## src/rtl/m68k_uart_pkg.sv

```systemverilog
// Shared definitions for the m68k_uart peripheral: register offsets, STATUS bit
// positions, the minimum accepted DIV value and the serial FSM state type.
package m68k_uart_pkg;

  // Register offsets, selected by address[2:1]
  localparam logic [1:0] RegData   = 2'd0;
  localparam logic [1:0] RegStatus = 2'd1;
  localparam logic [1:0] RegDiv    = 2'd2;

  // STATUS bit positions
  localparam int unsigned BitRxNe    = 0;
  localparam int unsigned BitTxFull  = 1;
  localparam int unsigned BitTxIdle  = 2;
  localparam int unsigned BitRxOvr   = 3;
  localparam int unsigned BitFrmErr  = 4;
  localparam int unsigned BitTxOvf   = 5;
  localparam int unsigned BitRxCount = 8;  // 5-bit field [12:8]

  // Smallest bit period the divisor register accepts
  localparam logic [15:0] DivMin = 16'd16;

  typedef enum logic [1:0] {StIdle, StStart, StData, StStop} ser_state_e;

endpackage

```

## src/rtl/uart_fifo.sv

```systemverilog
// Synchronous FIFO with show-ahead read data.
// Ports: clk/resetn (sync, active-low); push + wr_data write; pop advances the
// head; rd_data is the current head; full/empty/count report occupancy.
// Push and pop together are legal on a full FIFO (both serviced) and on an
// empty FIFO (push accepted, pop ignored).
module uart_fifo #(
  parameter int unsigned WIDTH = 8,
  parameter int unsigned DEPTH = 16,
  localparam int unsigned AW = $clog2(DEPTH),
  localparam int unsigned CW = AW + 1
) (
  input  logic             clk,
  input  logic             resetn,
  input  logic             push,
  input  logic [WIDTH-1:0] wr_data,
  input  logic             pop,
  output logic [WIDTH-1:0] rd_data,
  output logic             full,
  output logic             empty,
  output logic [CW-1:0]    count
);

  logic [WIDTH-1:0] mem_q [DEPTH];
  logic [AW-1:0]    wptr_q, rptr_q;
  logic [CW-1:0]    count_q;
  logic             do_push, do_pop;

  assign empty   = (count_q == '0);
  assign full    = (count_q == CW'(DEPTH));
  assign count   = count_q;
  assign rd_data = mem_q[rptr_q];
  assign do_pop  = pop & ~empty;
  // A pop in the same cycle frees the slot being written
  assign do_push = push & (~full | pop);

  always_ff @(posedge clk) begin
    if (!resetn) begin
      wptr_q  <= '0;
      rptr_q  <= '0;
      count_q <= '0;
    end else begin
      if (do_push) wptr_q <= wptr_q + AW'(1);
      if (do_pop)  rptr_q <= rptr_q + AW'(1);
      count_q <= count_q + CW'(do_push) - CW'(do_pop);
    end
  end

  always_ff @(posedge clk) begin
    if (do_push) mem_q[wptr_q] <= wr_data;
  end

endmodule

```

## src/rtl/m68k_uart.sv

```systemverilog
// Memory-mapped 8N1 UART on the j68 16-bit bus.
// Ports: clk, resetn (sync, active-low); bus side sel/rd_ena/wr_ena/byte_ena/
// address/wr_data in, rd_data (registered) and data_ack out; serial side
// uart_rx (asynchronous) in, uart_tx (idle high) out.
// Registers: DATA (TX push / RX pop), STATUS (sticky flags, W1C), DIV.
module m68k_uart
  import m68k_uart_pkg::*;
#(
  parameter int unsigned CLK_HZ     = 50000000,
  parameter int unsigned BAUD       = 115200,
  parameter int unsigned FIFO_DEPTH = 16
) (
  input  logic        clk,
  input  logic        resetn,
  input  logic        sel,
  input  logic        rd_ena,
  input  logic        wr_ena,
  input  logic [1:0]  byte_ena,
  input  logic [3:0]  address,
  input  logic [15:0] wr_data,
  output logic [15:0] rd_data,
  output logic        data_ack,
  input  logic        uart_rx,
  output logic        uart_tx
);

  localparam int unsigned CW       = $clog2(FIFO_DEPTH) + 1;
  localparam logic [15:0] ResetDiv = 16'(CLK_HZ / BAUD);

  logic [1:0]  reg_sel;
  logic        bus_wr, bus_rd, rd_start, rd_prev_q, rd_ack_q;
  logic [15:0] div_q, div_new, status, rd_val;
  logic        rx_ovr_q, frm_err_q, tx_ovf_q, w1c_en;
  logic        unused_addr;

  logic          tx_push, tx_pop, tx_full, tx_empty;
  logic [7:0]    tx_head;
  logic [CW-1:0] tx_count;
  logic          rx_push, rx_pop, rx_full, rx_empty, rx_frm;
  logic [7:0]    rx_head;
  logic [CW-1:0] rx_count;

  ser_state_e  tx_state_q, rx_state_q;
  logic [15:0] tx_div_q, tx_cnt_q, rx_div_q, rx_cnt_q;
  logic [2:0]  tx_bit_q, rx_bit_q;
  logic [7:0]  tx_shift_q, rx_shift_q;
  logic        tx_q, tx_tick, rx_tick;
  logic        rx_meta_q, rx_sync_q, rx_prev_q;

  assign unused_addr = ^{address[3], address[0]};
  assign reg_sel     = address[2:1];
  assign bus_wr      = sel & wr_ena;
  assign bus_rd      = sel & rd_ena;
  // Only the first cycle of a held read has side effects
  assign rd_start    = bus_rd & ~rd_prev_q;
  assign data_ack    = bus_wr | rd_ack_q;

  assign tx_push = bus_wr & (reg_sel == RegData) & byte_ena[0];
  assign rx_pop  = rd_start & (reg_sel == RegData) & ~rx_empty;
  assign w1c_en  = bus_wr & (reg_sel == RegStatus) & byte_ena[0];
  assign div_new = {byte_ena[1] ? wr_data[15:8] : div_q[15:8],
                    byte_ena[0] ? wr_data[7:0]  : div_q[7:0]};

  uart_fifo #(.WIDTH(8), .DEPTH(FIFO_DEPTH)) u_tx_fifo (
    .clk(clk), .resetn(resetn), .push(tx_push), .wr_data(wr_data[7:0]), .pop(tx_pop),
    .rd_data(tx_head), .full(tx_full), .empty(tx_empty), .count(tx_count)
  );

  uart_fifo #(.WIDTH(8), .DEPTH(FIFO_DEPTH)) u_rx_fifo (
    .clk(clk), .resetn(resetn), .push(rx_push), .wr_data(rx_shift_q), .pop(rx_pop),
    .rd_data(rx_head), .full(rx_full), .empty(rx_empty), .count(rx_count)
  );

  always_comb begin
    status               = '0;
    status[BitRxNe]      = ~rx_empty;
    status[BitTxFull]    = tx_full;
    status[BitTxIdle]    = (tx_count == '0) && (tx_state_q == StIdle);
    status[BitRxOvr]     = rx_ovr_q;
    status[BitFrmErr]    = frm_err_q;
    status[BitTxOvf]     = tx_ovf_q;
    status[BitRxCount +: 5] = 5'(rx_count);
  end

  always_comb begin
    rd_val = '0;
    case (reg_sel)
      RegData:   rd_val = rx_empty ? 16'h0000 : {8'h00, rx_head};
      RegStatus: rd_val = status;
      RegDiv:    rd_val = div_q;
      default:   rd_val = '0;
    endcase
  end

  // Bus registers, divisor and sticky flags; a same-cycle set beats its W1C
  always_ff @(posedge clk) begin
    if (!resetn) begin
      rd_prev_q <= 1'b0;
      rd_ack_q  <= 1'b0;
      rd_data   <= '0;
      div_q     <= ResetDiv;
      rx_ovr_q  <= 1'b0;
      frm_err_q <= 1'b0;
      tx_ovf_q  <= 1'b0;
    end else begin
      rd_prev_q <= bus_rd;
      rd_ack_q  <= bus_rd;
      if (rd_start) rd_data <= rd_val;
      if (bus_wr && (reg_sel == RegDiv) && (div_new >= DivMin)) div_q <= div_new;
      tx_ovf_q  <= (tx_ovf_q & ~(w1c_en & wr_data[BitTxOvf])) | (tx_push & tx_full & ~tx_pop);
      rx_ovr_q  <= (rx_ovr_q & ~(w1c_en & wr_data[BitRxOvr])) | (rx_push & rx_full & ~rx_pop);
      frm_err_q <= (frm_err_q & ~(w1c_en & wr_data[BitFrmErr])) | rx_frm;
    end
  end

  // Transmitter: a pop always means a new frame begins with the START bit
  assign uart_tx = tx_q;
  assign tx_tick = (tx_cnt_q == '0);
  assign tx_pop  = ~tx_empty & ((tx_state_q == StIdle) | ((tx_state_q == StStop) & tx_tick));

  always_ff @(posedge clk) begin
    if (!resetn) begin
      tx_state_q <= StIdle;
      tx_q       <= 1'b1;
      tx_cnt_q   <= '0;
      tx_div_q   <= ResetDiv;
      tx_bit_q   <= '0;
      tx_shift_q <= '0;
    end else if (tx_pop) begin
      tx_state_q <= StStart;
      tx_q       <= 1'b0;
      tx_div_q   <= div_q;
      tx_cnt_q   <= div_q - 16'd1;
      tx_bit_q   <= '0;
      tx_shift_q <= tx_head;
    end else if (tx_state_q != StIdle) begin
      if (!tx_tick) begin
        tx_cnt_q <= tx_cnt_q - 16'd1;
      end else begin
        tx_cnt_q <= tx_div_q - 16'd1;
        case (tx_state_q)
          StStart: begin
            tx_state_q <= StData;
            tx_q       <= tx_shift_q[0];
            tx_shift_q <= tx_shift_q >> 1;
          end
          StData: begin
            if (tx_bit_q == 3'd7) begin
              tx_state_q <= StStop;
              tx_q       <= 1'b1;
            end else begin
              tx_bit_q   <= tx_bit_q + 3'd1;
              tx_q       <= tx_shift_q[0];
              tx_shift_q <= tx_shift_q >> 1;
            end
          end
          default: tx_state_q <= StIdle;
        endcase
      end
    end
  end

  // Receiver: samples land mid-bit, DIV/2 after the start edge and DIV apart
  assign rx_tick = (rx_cnt_q == '0);
  assign rx_push = (rx_state_q == StStop) & rx_tick & rx_sync_q;
  assign rx_frm  = (rx_state_q == StStop) & rx_tick & ~rx_sync_q;

  always_ff @(posedge clk) begin
    if (!resetn) begin
      rx_meta_q  <= 1'b1;
      rx_sync_q  <= 1'b1;
      rx_prev_q  <= 1'b1;
      rx_state_q <= StIdle;
      rx_cnt_q   <= '0;
      rx_div_q   <= ResetDiv;
      rx_bit_q   <= '0;
      rx_shift_q <= '0;
    end else begin
      rx_meta_q <= uart_rx;
      rx_sync_q <= rx_meta_q;
      rx_prev_q <= rx_sync_q;
      if (rx_state_q == StIdle) begin
        if (rx_prev_q && !rx_sync_q) begin
          rx_state_q <= StStart;
          rx_div_q   <= div_q;
          rx_cnt_q   <= (div_q >> 1) - 16'd1;
          rx_bit_q   <= '0;
        end
      end else if (!rx_tick) begin
        rx_cnt_q <= rx_cnt_q - 16'd1;
      end else begin
        rx_cnt_q <= rx_div_q - 16'd1;
        case (rx_state_q)
          StStart: rx_state_q <= rx_sync_q ? StIdle : StData;  // high start = glitch
          StData: begin
            rx_shift_q <= {rx_sync_q, rx_shift_q[7:1]};
            rx_bit_q   <= rx_bit_q + 3'd1;
            if (rx_bit_q == 3'd7) rx_state_q <= StStop;
          end
          default: rx_state_q <= StIdle;
        endcase
      end
    end
  end

endmodule

```

## config.mk

```make
export PLATFORM = ihp-sg13g2
export DESIGN_NAME = m68k_uart
export DESIGN_NICKNAME = d
export VERILOG_FILES = /design/src/rtl/m68k_uart_pkg.sv /design/src/rtl/uart_fifo.sv /design/src/rtl/m68k_uart.sv
export SDC_FILE = /design/constraint.sdc
export NUM_CORES = 1
export LEC_CHECK = 0
export ABC_AREA = 1
export BUFFER_PORTS_ARGS = -buffer_cell sg13g2_buf_1
export CORE_ASPECT_RATIO = 1.4
export CORE_UTILIZATION = 56
export CTS_CLUSTER_DIAMETER = 40
export DETAILED_ROUTE_END_ITERATION = 7
export PLACE_DENSITY = 0.77
export SKIP_CTS_REPAIR_TIMING = 1
export SYNTH_ARGS = -nofsm -noshare
export SYNTH_HDL_FRONTEND = slang
export SYNTH_HIERARCHICAL = 1
export SYNTH_SLANG_ARGS = --single-unit
```

## constraint.sdc

```tcl
create_clock -name clk -period 2 [get_ports clk]
set_input_delay 0.1 -clock clk [delete_from_list [all_inputs] [get_ports clk]]
set_output_delay 0.1 -clock clk [all_outputs]
set_load 0.01 [all_outputs]
```

==> results of run 1 <==
-- per-stage QoR --
stage	hold WS (ns)	cell area [um2]	setup slack, ns	setup TNS (ns)
final	0.0459	47900	-0.136	-0.306
after global placement	0.264	42200	0.0135	0
after global routing	0.0288	47900	-0.263	-1.42
after floorplan	0.197	41200	-0.0745	-0.104
after detailed placement	0.275	42200	-0.0397	-0.0480
after CTS	-0.0951	47400	-0.0599	-0.117
-- metal layers --
metal | share of wire [%] | up-vias | track usage (%)
Metal3 | 36 | 856 | 15.1
Metal1 | - | 9739 | -
Metal5 | 0.041 | - | 0
Metal4 | 7.9 | 6 | 0.840
Metal2 | 56 | 8774 | 32.5
-- final cells by class --
cell class | instances | area, um2 | area share [%]
clock buffer | 118 | 5050 | 10.5
clock inverter | 20 | 149 | 0.311
inverter | 234 | 1290 | 2.70
multi-input combinational | 1664 | 14600 | 30.5
sequential | 420 | 20600 | 43.0
tie | 420 | 3050 | 6.37
timing repair buffer | 386 | 3140 | 6.57
-- layout by cell type (no fill, tap or decap), types with 25 or more instances in the layout --
cell / synthesis / final
buf_2: 26 / 33
dfrbpq_1: 420 / 405
nor2_2: 20 / 29
o21ai_1: 471 / 471
nand3_1: 159 / 159
a22oi_1: 30 / 30
nor2_1: 127 / 118
a21oi_1: 254 / 253
buf_1: 114 / 320
tiehi: 3 / 420
nor3_1: 35 / 34
buf_16: 0 / 104
nand2_1: 427 / 421
buf_4: 11 / 25
nand2_2: 28 / 34
inv_1: 228 / 230
-- flip-flops by register name (all words and copies together) (netlist names), 3 cells and up, named ones only --
| name | count |
|---|---|
| u_tx_fifo/wptr_q | 4 |
| rx_div_q | 16 |
| u_tx_fifo/count | 5 |
| div_q | 16 |
| u_rx_fifo/wptr_q | 4 |
| tx_bit_q | 3 |
| u_rx_fifo/rptr_q | 4 |
| u_tx_fifo/mem_q | 128 |
| u_rx_fifo/count | 5 |
| rx_bit_q | 3 |
| rx_cnt_q | 16 |
| tx_div_q | 16 |
| u_tx_fifo/rptr_q | 4 |
| u_rx_fifo/mem_q | 128 |
| tx_cnt_q | 16 |
| rx_shift_q | 8 |
| tx_shift_q | 8 |
| rd_data | 16 |
-- synthesized netlist by cell type (20+ instances only) --
master / number
buf_8: 24
inv_1: 228
nor2_1: 127
a22oi_1: 30
o21ai_1: 471
nor3_1: 35
nand2_2: 28
buf_1: 114
a21oi_1: 254
nor2_2: 20
nand2b_1: 20
nand3_1: 159
nand2_1: 427
buf_2: 26
dfrbpq_1: 420
-- cell families (layout without fill, tap and decap cells) --
group,after synthesis,in the layout,share of synthesized area [%]
flops,420,420,53.9
xor+xnor,16,16,0.608
buf+inv,409,758,8.05
compound gates,773,773,18.7
simple gates,875,875,18.7
other cells,3,420,0.0570
-- worst paths after layout --
path,end,slack [ns],depth (start not counted)
setup reg to reg,tx_cnt_q[15],-0.14,18
hold / removal,div_q[1],0.05,3
setup / recovery,tx_cnt_q[15],-0.14,18
hold reg to reg,u_tx_fifo/rptr_q[3],0.28,1
-- power breakdown --
group / internal [mW] / total [mW] / switching [mW]
logic: 1.38 / 3.94 / 2.55
clock network: 8.09 / 11.2 / 3.15
registers: 12.2 / 12.4 / 0.256
-- worst max-delay path, stage by stage (launching register included) --
cell and delay, ns:
dfrbpq_2 0.19, nor2_2 0.07, nand2_2 0.06, nor2_2 0.10, nand2_2 0.08, nand2_2 0.05, nand2_2 0.14, nand2_2 0.06
nand2_2 0.06, nor2_2 0.09, nand4_1 0.19, nor3_2 0.14, nand4_1 0.19, nor3_2 0.18, nand2_2 0.09, nor2_2 0.09
nand3_1 0.10, nor2b_2 0.11, nor2b_2 0.04
==> metrics.yaml, run 1 <==
run_status:
  violations: "fanout limit, setup timing"
  status: "finished, violations left"
floorplanning:
  dieArea_mm2: 0.0880
  die_y_um: 344
  start_util_pct: 56.6
  die_w_um: 256
  rows: 81
  io-pin-count: 46
  num_tap_cells: 0
  core_area_mm2: 0.0675
routing:
  initialDrtViolationCount: 1428
  wl_mm: 78.6
  route.metal4.wl_mm: 6.22
  dr.pass1.iters: 5
  drt-metal2-wl_mm: 44.0
  viasPerCell: 5.94
  wl_per_cell_um: 24.1
  drc: 0
  ant_nets: 0
  metal3_length_mm: 28.4
  vias: 19400
critical_path:
  crit_type: "flip-flop to flip-flop"
  cp.arrival_ns: 2.34
  cp-end-kind: "flip-flop"
  r2r-start: "tx_cnt_q[10]"
  crit_path_start: "tx_cnt_q[10]"
  start_kind: "flip-flop"
  cp_max_fo: 8
  required_ns: 2.20
synth:
  synth.largest_area_cell: "dfrbpq_1"
  syn_avg_cell_area_um2: 15.3
  ys_seq_area_share_pct: 53.9
  ys.flop_type: "dfrbpq_1"
  ys_ff_latch: 420
  syn_inst: 2496
  yosys_warnings: 5
  netlist.area_leader.share_pct: 53.9
  syn_area_mm2: 0.0382
  synthTopCellsByArea: "dfrbpq_1 (54%), o21ai_1 (11%), nand2_1 (8.1%)"
  synth.distinct_cells: 31
clock_network:
  cts-root-buf: "buf_16"
  htree_levels: 4
  cts_buffer_depth: 3
  clk_latency_ns: 0.32
  clock-sinks: 420
  cts_tree: "built"
  cts_buffers: 85
  clk_pin_slew_ns: 0.02
finish:
  fin_cells: 3262
  post-route-util_pct: 71.0
  nets: 3239
  area_growth_pct: 25.4
  drive_gt1_share_pct: 9.20
  antenna_cells: 0
  fillers: 3041
sta:
  max-slew-margin-rel_pct: 84.4
  finalSetupViolations: 5
  worst_pin_slew_ns: 0.391
  rsz0062_at_grt: "yes"
  final.period_utilization_pct: 107
  post-route-min-period_ns: 2.14
  slew_viol_final: 0
  max_freq_mhz: 468
  fin_worst_skew_ns: 0.00982
  setup_ws_ns: -0.136
  drv_fanout: 1
  hold_violations: 0
run:
  cap_violations: 0
pwr:
  power_density_mw_per_mm2: 576
  total_power_mw: 27.6
  ir_drop_mv: 12.4
  p_leak_nw: 1540
global_route:
  grt_start_max_net_pins: 17
  overflow: 0
  grt_usage_pct: 11.6
  grt_pass1_wl_mm: 122
  grt_pass1_vias: 18200
  antenna_found_initial: 0
worst_hold_path:
  min_from: "wr_data[1]"
  hp-class: "input pin to flip-flop"
place:
  port_buffers: 43
  routabilityCongestion: 0.488
  post-place-cells: 3090
  dp_hpwl_mm: 58.1
No activity file was read; power rests on OpenSTA's default activity.
==> run 2: changes to the inputs <==
==> constraint.sdc (replaced) <==
create_clock -name clk -period 2 [get_ports clk]
set_input_delay 0.2 -clock clk [delete_from_list [all_inputs] [get_ports clk]]
set_output_delay 0.2 -clock clk [all_outputs]
set_load 0.01 [all_outputs]
==> run 2 against run 1 <==
  * The flow still finishes with violations (fanout limit, setup timing)
  * Worst setup slack lost 0.045 ns
  * Cell count grew 0.58%
  * Register-to-register slack lost 0.04 ns
  * Die area is the same
  * Utilization shrank 0.95 points
  * Sequential power is essentially flat
  * Hold slack gained 0.017 ns
==> metrics.yaml, run 2 (synthesis results as in run 1) <==
pwr:
  pwr-share-comb_pct: 15.8
  p_clk_share_pct: 36.0
  power_density_mw_per_mm2: 545
  p_leak_nw: 1550
  swShare_pct: 22.2
  power_frac_seq_pct: 48.2
  switching_power_mw: 5.73
  p_int_mw: 20.0
  total_power_mw: 25.8
  ir_drop_mv: 7.81
place:
  post-place-cells: 3102
  port_buffers: 43
  dp_hpwl_mm: 57.7
  pre_cts_ws_ns: -0.0589
  routabilityCongestion: 0.485
critical_path:
  cpLargestDelayFamily: "simple AND/OR/NAND/NOR gates"
  crit_path_start: "tx_cnt_q[9]"
  r2r-start: "tx_cnt_q[9]"
  crit_slowest_cell: "nand4_1"
  cp_slowest_stage_delay_ns: 0.21
  cp_max_fo: 5
  rrSetupSlack_ns: -0.18
  crit_type: "flip-flop to flip-flop"
  start_kind: "flip-flop"
  cpMostUsedCell: "nand2_2"
  worstReg2RegEnd: "tx_cnt_q[15]"
  required_ns: 2.20
  cp.arrival_ns: 2.38
  endpoint: "tx_cnt_q[15]"
  r2r_cells: 20
  cp-end-kind: "flip-flop"
  worst-path-stages: 20
  path_cells: "nor2_2, nand2_2, nor2_2, nand2_2, nand2_2, nand2_2, buf_8, nand2_2, nand2_2, nor2_2, nand4_1, nor3_2, nand4_1, nor3_2, buf_2, nand4_1, nand2_1, nand2_2, nor2b_2, nor2b_2"
  worst-path-buf-inv: 2
floorplanning:
  die_w_um: 256
  core_area_mm2: 0.0675
  rows: 81
  start_util_pct: 56.6
  dieArea_mm2: 0.0880
  num_tap_cells: 0
  die_y_um: 344
  io-pin-count: 46
sta:
  post-route-min-period_ns: 2.18
  hold_violations: 0
  setup_ws_ns: -0.180
  max_freq_mhz: 459
  max-slew-margin-rel_pct: 83.4
  fin_worst_skew_ns: 0.00947
  final.period_utilization_pct: 109
  slew_viol_final: 0
  finalSetupViolations: 10
  rsz0062_at_grt: "yes"
  worst_pin_slew_ns: 0.416
  drv_fanout: 1
global_route:
  grt_pass1_vias: 18100
  overflow: 0
  antenna_found_initial: 0
  grt_pass1_wl_mm: 120
  grt_start_max_net_pins: 17
  grt_usage_pct: 11.4
routing:
  dr.pass1.iters: 5
  viasPerCell: 5.94
  initialDrtViolationCount: 1568
  drc: 0
  wl_mm: 77.9
  wl_per_cell_um: 23.7
  vias: 19500
  ant_nets: 0
finish:
  mostFrequentLayoutCell: "o21ai_1"
  multi_input_area_mm2: 0.0146
  area_growth_pct: 23.7
  fin_cells: 3281
  drive_gt1_share_pct: 9.14
  mostFrequentLayoutCells: "o21ai_1 (471), tiehi (420), nand2_1 (418)"
  post-route-util_pct: 70.0
  top_regs: "u_rx_fifo/mem_q x128, u_tx_fifo/mem_q x128"
  antenna_cells: 0
  nets: 3276
  seqCellArea_mm2: 0.0206
  fillers: 3137
worst_hold_path:
  hp-class: "input pin to flip-flop"
  hold_depth: 3
clock_network:
  clk_pin_slew_ns: 0.02
  cts_buffer_depth: 3
  clock-sinks: 420
  htree_levels: 4
  clk_latency_ns: 0.32
  cts_tree: "built"
  cts-root-buf: "buf_16"
  cts_buffers: 81
run:
  cap_violations: 0
run_status:
  violations: "fanout limit, setup timing"
  status: "finished, violations left"
## run 2: final cells by class
class	instances	area share, %
clock buffer	91	8.42
inverter	234	2.74
sequential	420	43.6
clock inverter	25	0.388
multi-input combinational	1664	30.9
tie	420	6.45
timing repair buffer	427	7.45
## run 2: how the worst min path moves through the flow
stage                      startpoint                      to  slack (ns)
2_1_floorplan               rx_meta_q               rx_sync_q        0.25
5_1_grt                        rd_ena                rd_ack_q       0.009
3_5_place_dp   u_rx_fifo/mem_q[12][4]  u_rx_fifo/mem_q[12][4]        0.28
4_1_cts                       uart_rx               rx_meta_q       -0.01
3_3_place_gp      u_rx_fifo/rptr_q[3]               flip-flop        0.27
6_report                       rd_ena                rd_ack_q        0.06
## run 2: worst reg2reg max path, stage by stage, from the launching register on
cell and delay, ns:
dfrbpq_2 0.18, nor2_2 0.06, nand2_2 0.06, nor2_2 0.10, nand2_2 0.08, nand2_2 0.04
nand2_2 0.09, buf_8 0.10, nand2_2 0.03, nand2_2 0.07, nor2_2 0.08, nand4_1 0.19
nor3_2 0.14, nand4_1 0.21, nor3_2 0.16, buf_2 0.12, nand4_1 0.12, nand2_1 0.07
nand2_2 0.05, nor2b_2 0.06, nor2b_2 0.04
## run 2: power by group through the flow
| stage | Clock, mW | Combinational [mW] | Sequential [mW] |
|---|---|---|---|
| 4_1_cts | 9.31 | 3.71 | 12.4 |
| 2_1_floorplan | 0 | 2.61 | 12.4 |
| 5_1_grt | 9.63 | 4.50 | 12.4 |
| 3_5_place_dp | 0 | 3.65 | 12.5 |
| 3_3_place_gp | 0 | 3.53 | 12.5 |
| 6_report | 9.28 | 4.06 | 12.4 |
## run 2: stage by stage
stage	setup TNS [ns]	hold slack (ns)	cell area [um2]
final	-0.696	0.0627	47200
after global routing	-6.21	0.00948	47200
after CTS	-0.760	-0.0147	46500
after detailed placement	-0.235	0.280	42300
after global placement	0	0.268	42300
after floorplan	-0.104	0.253	41200
## run 2: layer usage
layer,global-route usage (%),vias up,wire length (um)
Metal1,-,9771,-
Metal2,32.1,8921,44300
Metal3,14.7,805,28200
Metal4,0.472,8,5350
Metal5,0,-,33
==> run 3: changes to the inputs <==
--- a/config.mk
+++ b/config.mk
@@ -8,10 +8,10 @@
 export ABC_AREA = 1
 export BUFFER_PORTS_ARGS = -buffer_cell sg13g2_buf_1
 export CORE_ASPECT_RATIO = 1.4
-export CORE_UTILIZATION = 56
+export CORE_UTILIZATION = 42
 export CTS_CLUSTER_DIAMETER = 40
 export DETAILED_ROUTE_END_ITERATION = 7
-export PLACE_DENSITY = 0.77
+export PLACE_DENSITY = 0.6
 export SKIP_CTS_REPAIR_TIMING = 1
 export SYNTH_ARGS = -nofsm -noshare
 export SYNTH_HDL_FRONTEND = slang
==> constraint.sdc (replaced) <==
create_clock -name clk -period 2.2 [get_ports clk]
set_input_delay 0.22 -clock clk [delete_from_list [all_inputs] [get_ports clk]]
set_output_delay 0.22 -clock clk [all_outputs]
set_load 0.01 [all_outputs]
==> run 3 against run 2 <==
  * Largest cell class unchanged
  * Critical path depth fell by 4
  * Sequential power fell by 9%
  * Register-to-register slack improved by 0.23 ns
  * Highest routed layer is now Metal4
  * Fmax rose by 1.4%
  * Sequential share of layout area fell by 0.17 points
  * Flip-flop and latch count did not move
  * Design area rose by 0.27%
  * The flow finishes with violations (fanout limit)
  * Cell count fell by 1.3%
  * Combinational power fell by 17%
==> metrics.yaml, run 3 (synthesis results as in run 1) <==
run_status:
  status: "finished, violations left"
  violations: "fanout limit"
critical_path:
  crit_type: "flip-flop to flip-flop"
  cp_slowest_stage_delay_ns: 0.22
  cp_max_fo: 8
  cpLargestDelayFamily: "simple AND/OR/NAND/NOR gates"
  start_kind: "flip-flop"
  worst-path-buf-inv: 2
  crit_slowest_cell: "buf_1"
  required_ns: 2.40
  path_cells: "nor2_2, nand2_2, nor2_2, nand2_2, buf_1, a21oi_2, buf_1, o21ai_1, nor3_2, nand4_1, nor3_2, nand2_2, nor2_2, nand3_1, nor2b_2, nor2b_2"
  cp-end-kind: "flip-flop"
  cp.arrival_ns: 2.35
floorplanning:
  die_w_um: 290
  rows: 94
  core_area_mm2: 0.0904
  dieArea_mm2: 0.114
  io-pin-count: 46
  num_tap_cells: 0
  die_y_um: 392
  start_util_pct: 42.2
routing:
  initialDrtViolationCount: 1011
  drt-metal2-wl_mm: 42.6
  drc: 0
  viasPerCell: 5.66
  ant_nets: 0
  wl_per_cell_um: 23.4
  metal3_length_mm: 30.6
  wl_mm: 75.7
  vias: 18300
  route.metal4.wl_mm: 2.60
  dr.pass1.iters: 5
place:
  post-place-cells: 3065
  dp_hpwl_mm: 58.5
  routabilityCongestion: 0.453
  port_buffers: 43
finish:
  fillers: 5145
  top_regs: "u_rx_fifo/mem_q x128, u_tx_fifo/mem_q x128"
  area_growth_pct: 24.0
  nets: 3207
  antenna_cells: 0
  fin_cells: 3237
  mostFrequentLayoutCells: "o21ai_1 (471), nand2_1 (422), tiehi (420)"
  drive_gt1_share_pct: 8.34
  mostFrequentLayoutCell: "o21ai_1"
run:
  cap_violations: 0
sta:
  max_freq_mhz: 465
  final.period_utilization_pct: 97.7
  drv_fanout: 1
  rsz0062_at_grt: "yes"
  max-slew-margin-rel_pct: 86.9
  fin_worst_skew_ns: 0.00888
  finalSetupViolations: 0
  post-route-min-period_ns: 2.15
  hold_violations: 0
  slew_viol_final: 0
  worst_pin_slew_ns: 0.328
  whs_ns: 0.0622
global_route:
  overflow: 0
  grt_pass1_wl_mm: 119
  grt_start_max_net_pins: 17
  grt_pass1_vias: 18200
  antenna_found_initial: 0
  grt_usage_pct: 8.68
clock_network:
  cts-root-buf: "buf_16"
  clk_latency_ns: 0.33
  clk_pin_slew_ns: 0.02
  cts_buffers: 91
  clock-sinks: 420
  htree_levels: 4
  cts_tree: "built"
  cts_buffer_depth: 3
pwr:
  ir_drop_mv: 12.7
  p_leak_nw: 2940
  power_density_mw_per_mm2: 525
worst_hold_path:
  hp-class: "input pin to flip-flop"
==> run 3: cell types whose count changed in the layout (fill, tap and decap cells not counted), sizes merged <==
cell,before,now
inv,259,270
buf,517,463
dlygate4sd3,1,0
==> run 3: final timing paths <==
kind,startpoint,endpoint,slack [ns],depth (start not counted)
setup / recovery,tx_cnt_q[11],tx_cnt_q[15],0.05,16
hold / removal,uart_rx,rx_meta_q,0.06,2
hold reg to reg,u_tx_fifo/mem_q[8][6],u_tx_fifo/mem_q[8][6],0.28,2
setup reg to reg,tx_cnt_q[11],tx_cnt_q[15],0.05,16
==> run 3: stage by stage <==
step           util [%]  instance area (um2)  worst slack (ns)  total power, mW  TNS (ns)
2_1_floorplan         -                41200            0.0849             13.6         0
3_3_place_gp       46.3                41900            0.0277             14.5         0
3_5_place_dp       46.3                41900           0.00361             14.5         0
4_1_cts            52.1                47100           -0.0395             24.7    -0.173
5_1_grt            52.4                47400            -0.205             25.7    -0.701
6_report           52.4                47400            0.0505             24.8         0
==> run 3: metal layers <==
metal	vias to the layer above	share of wire (%)	track usage [%]
Metal1	9651	-	-
Metal2	8288	56	22.9
Metal3	390	40	12.6
Metal4	0	3.4	0.320
Metal5	-	0	0
==> run 3: layout make-up <==
class	instances	area (um2)	area share, %
Sequential cell	420	20600	43.5
Timing Repair Buffer	348	2670	5.64
Tie cell	420	3050	6.44
Clock inverter	36	267	0.563
Multi-Input combinational cell	1664	14600	30.7
Inverter	234	1290	2.72
Clock buffer	115	4930	10.4
==> run 3: where the power goes <==
part / internal [mW] / total [mW] / switching [mW]
Sequential: 11.0 / 11.3 / 0.238
Combinational: 1.16 / 3.37 / 2.21
Clock: 7.23 / 10.2 / 2.95
Total: 19.4 / 24.8 / 5.40
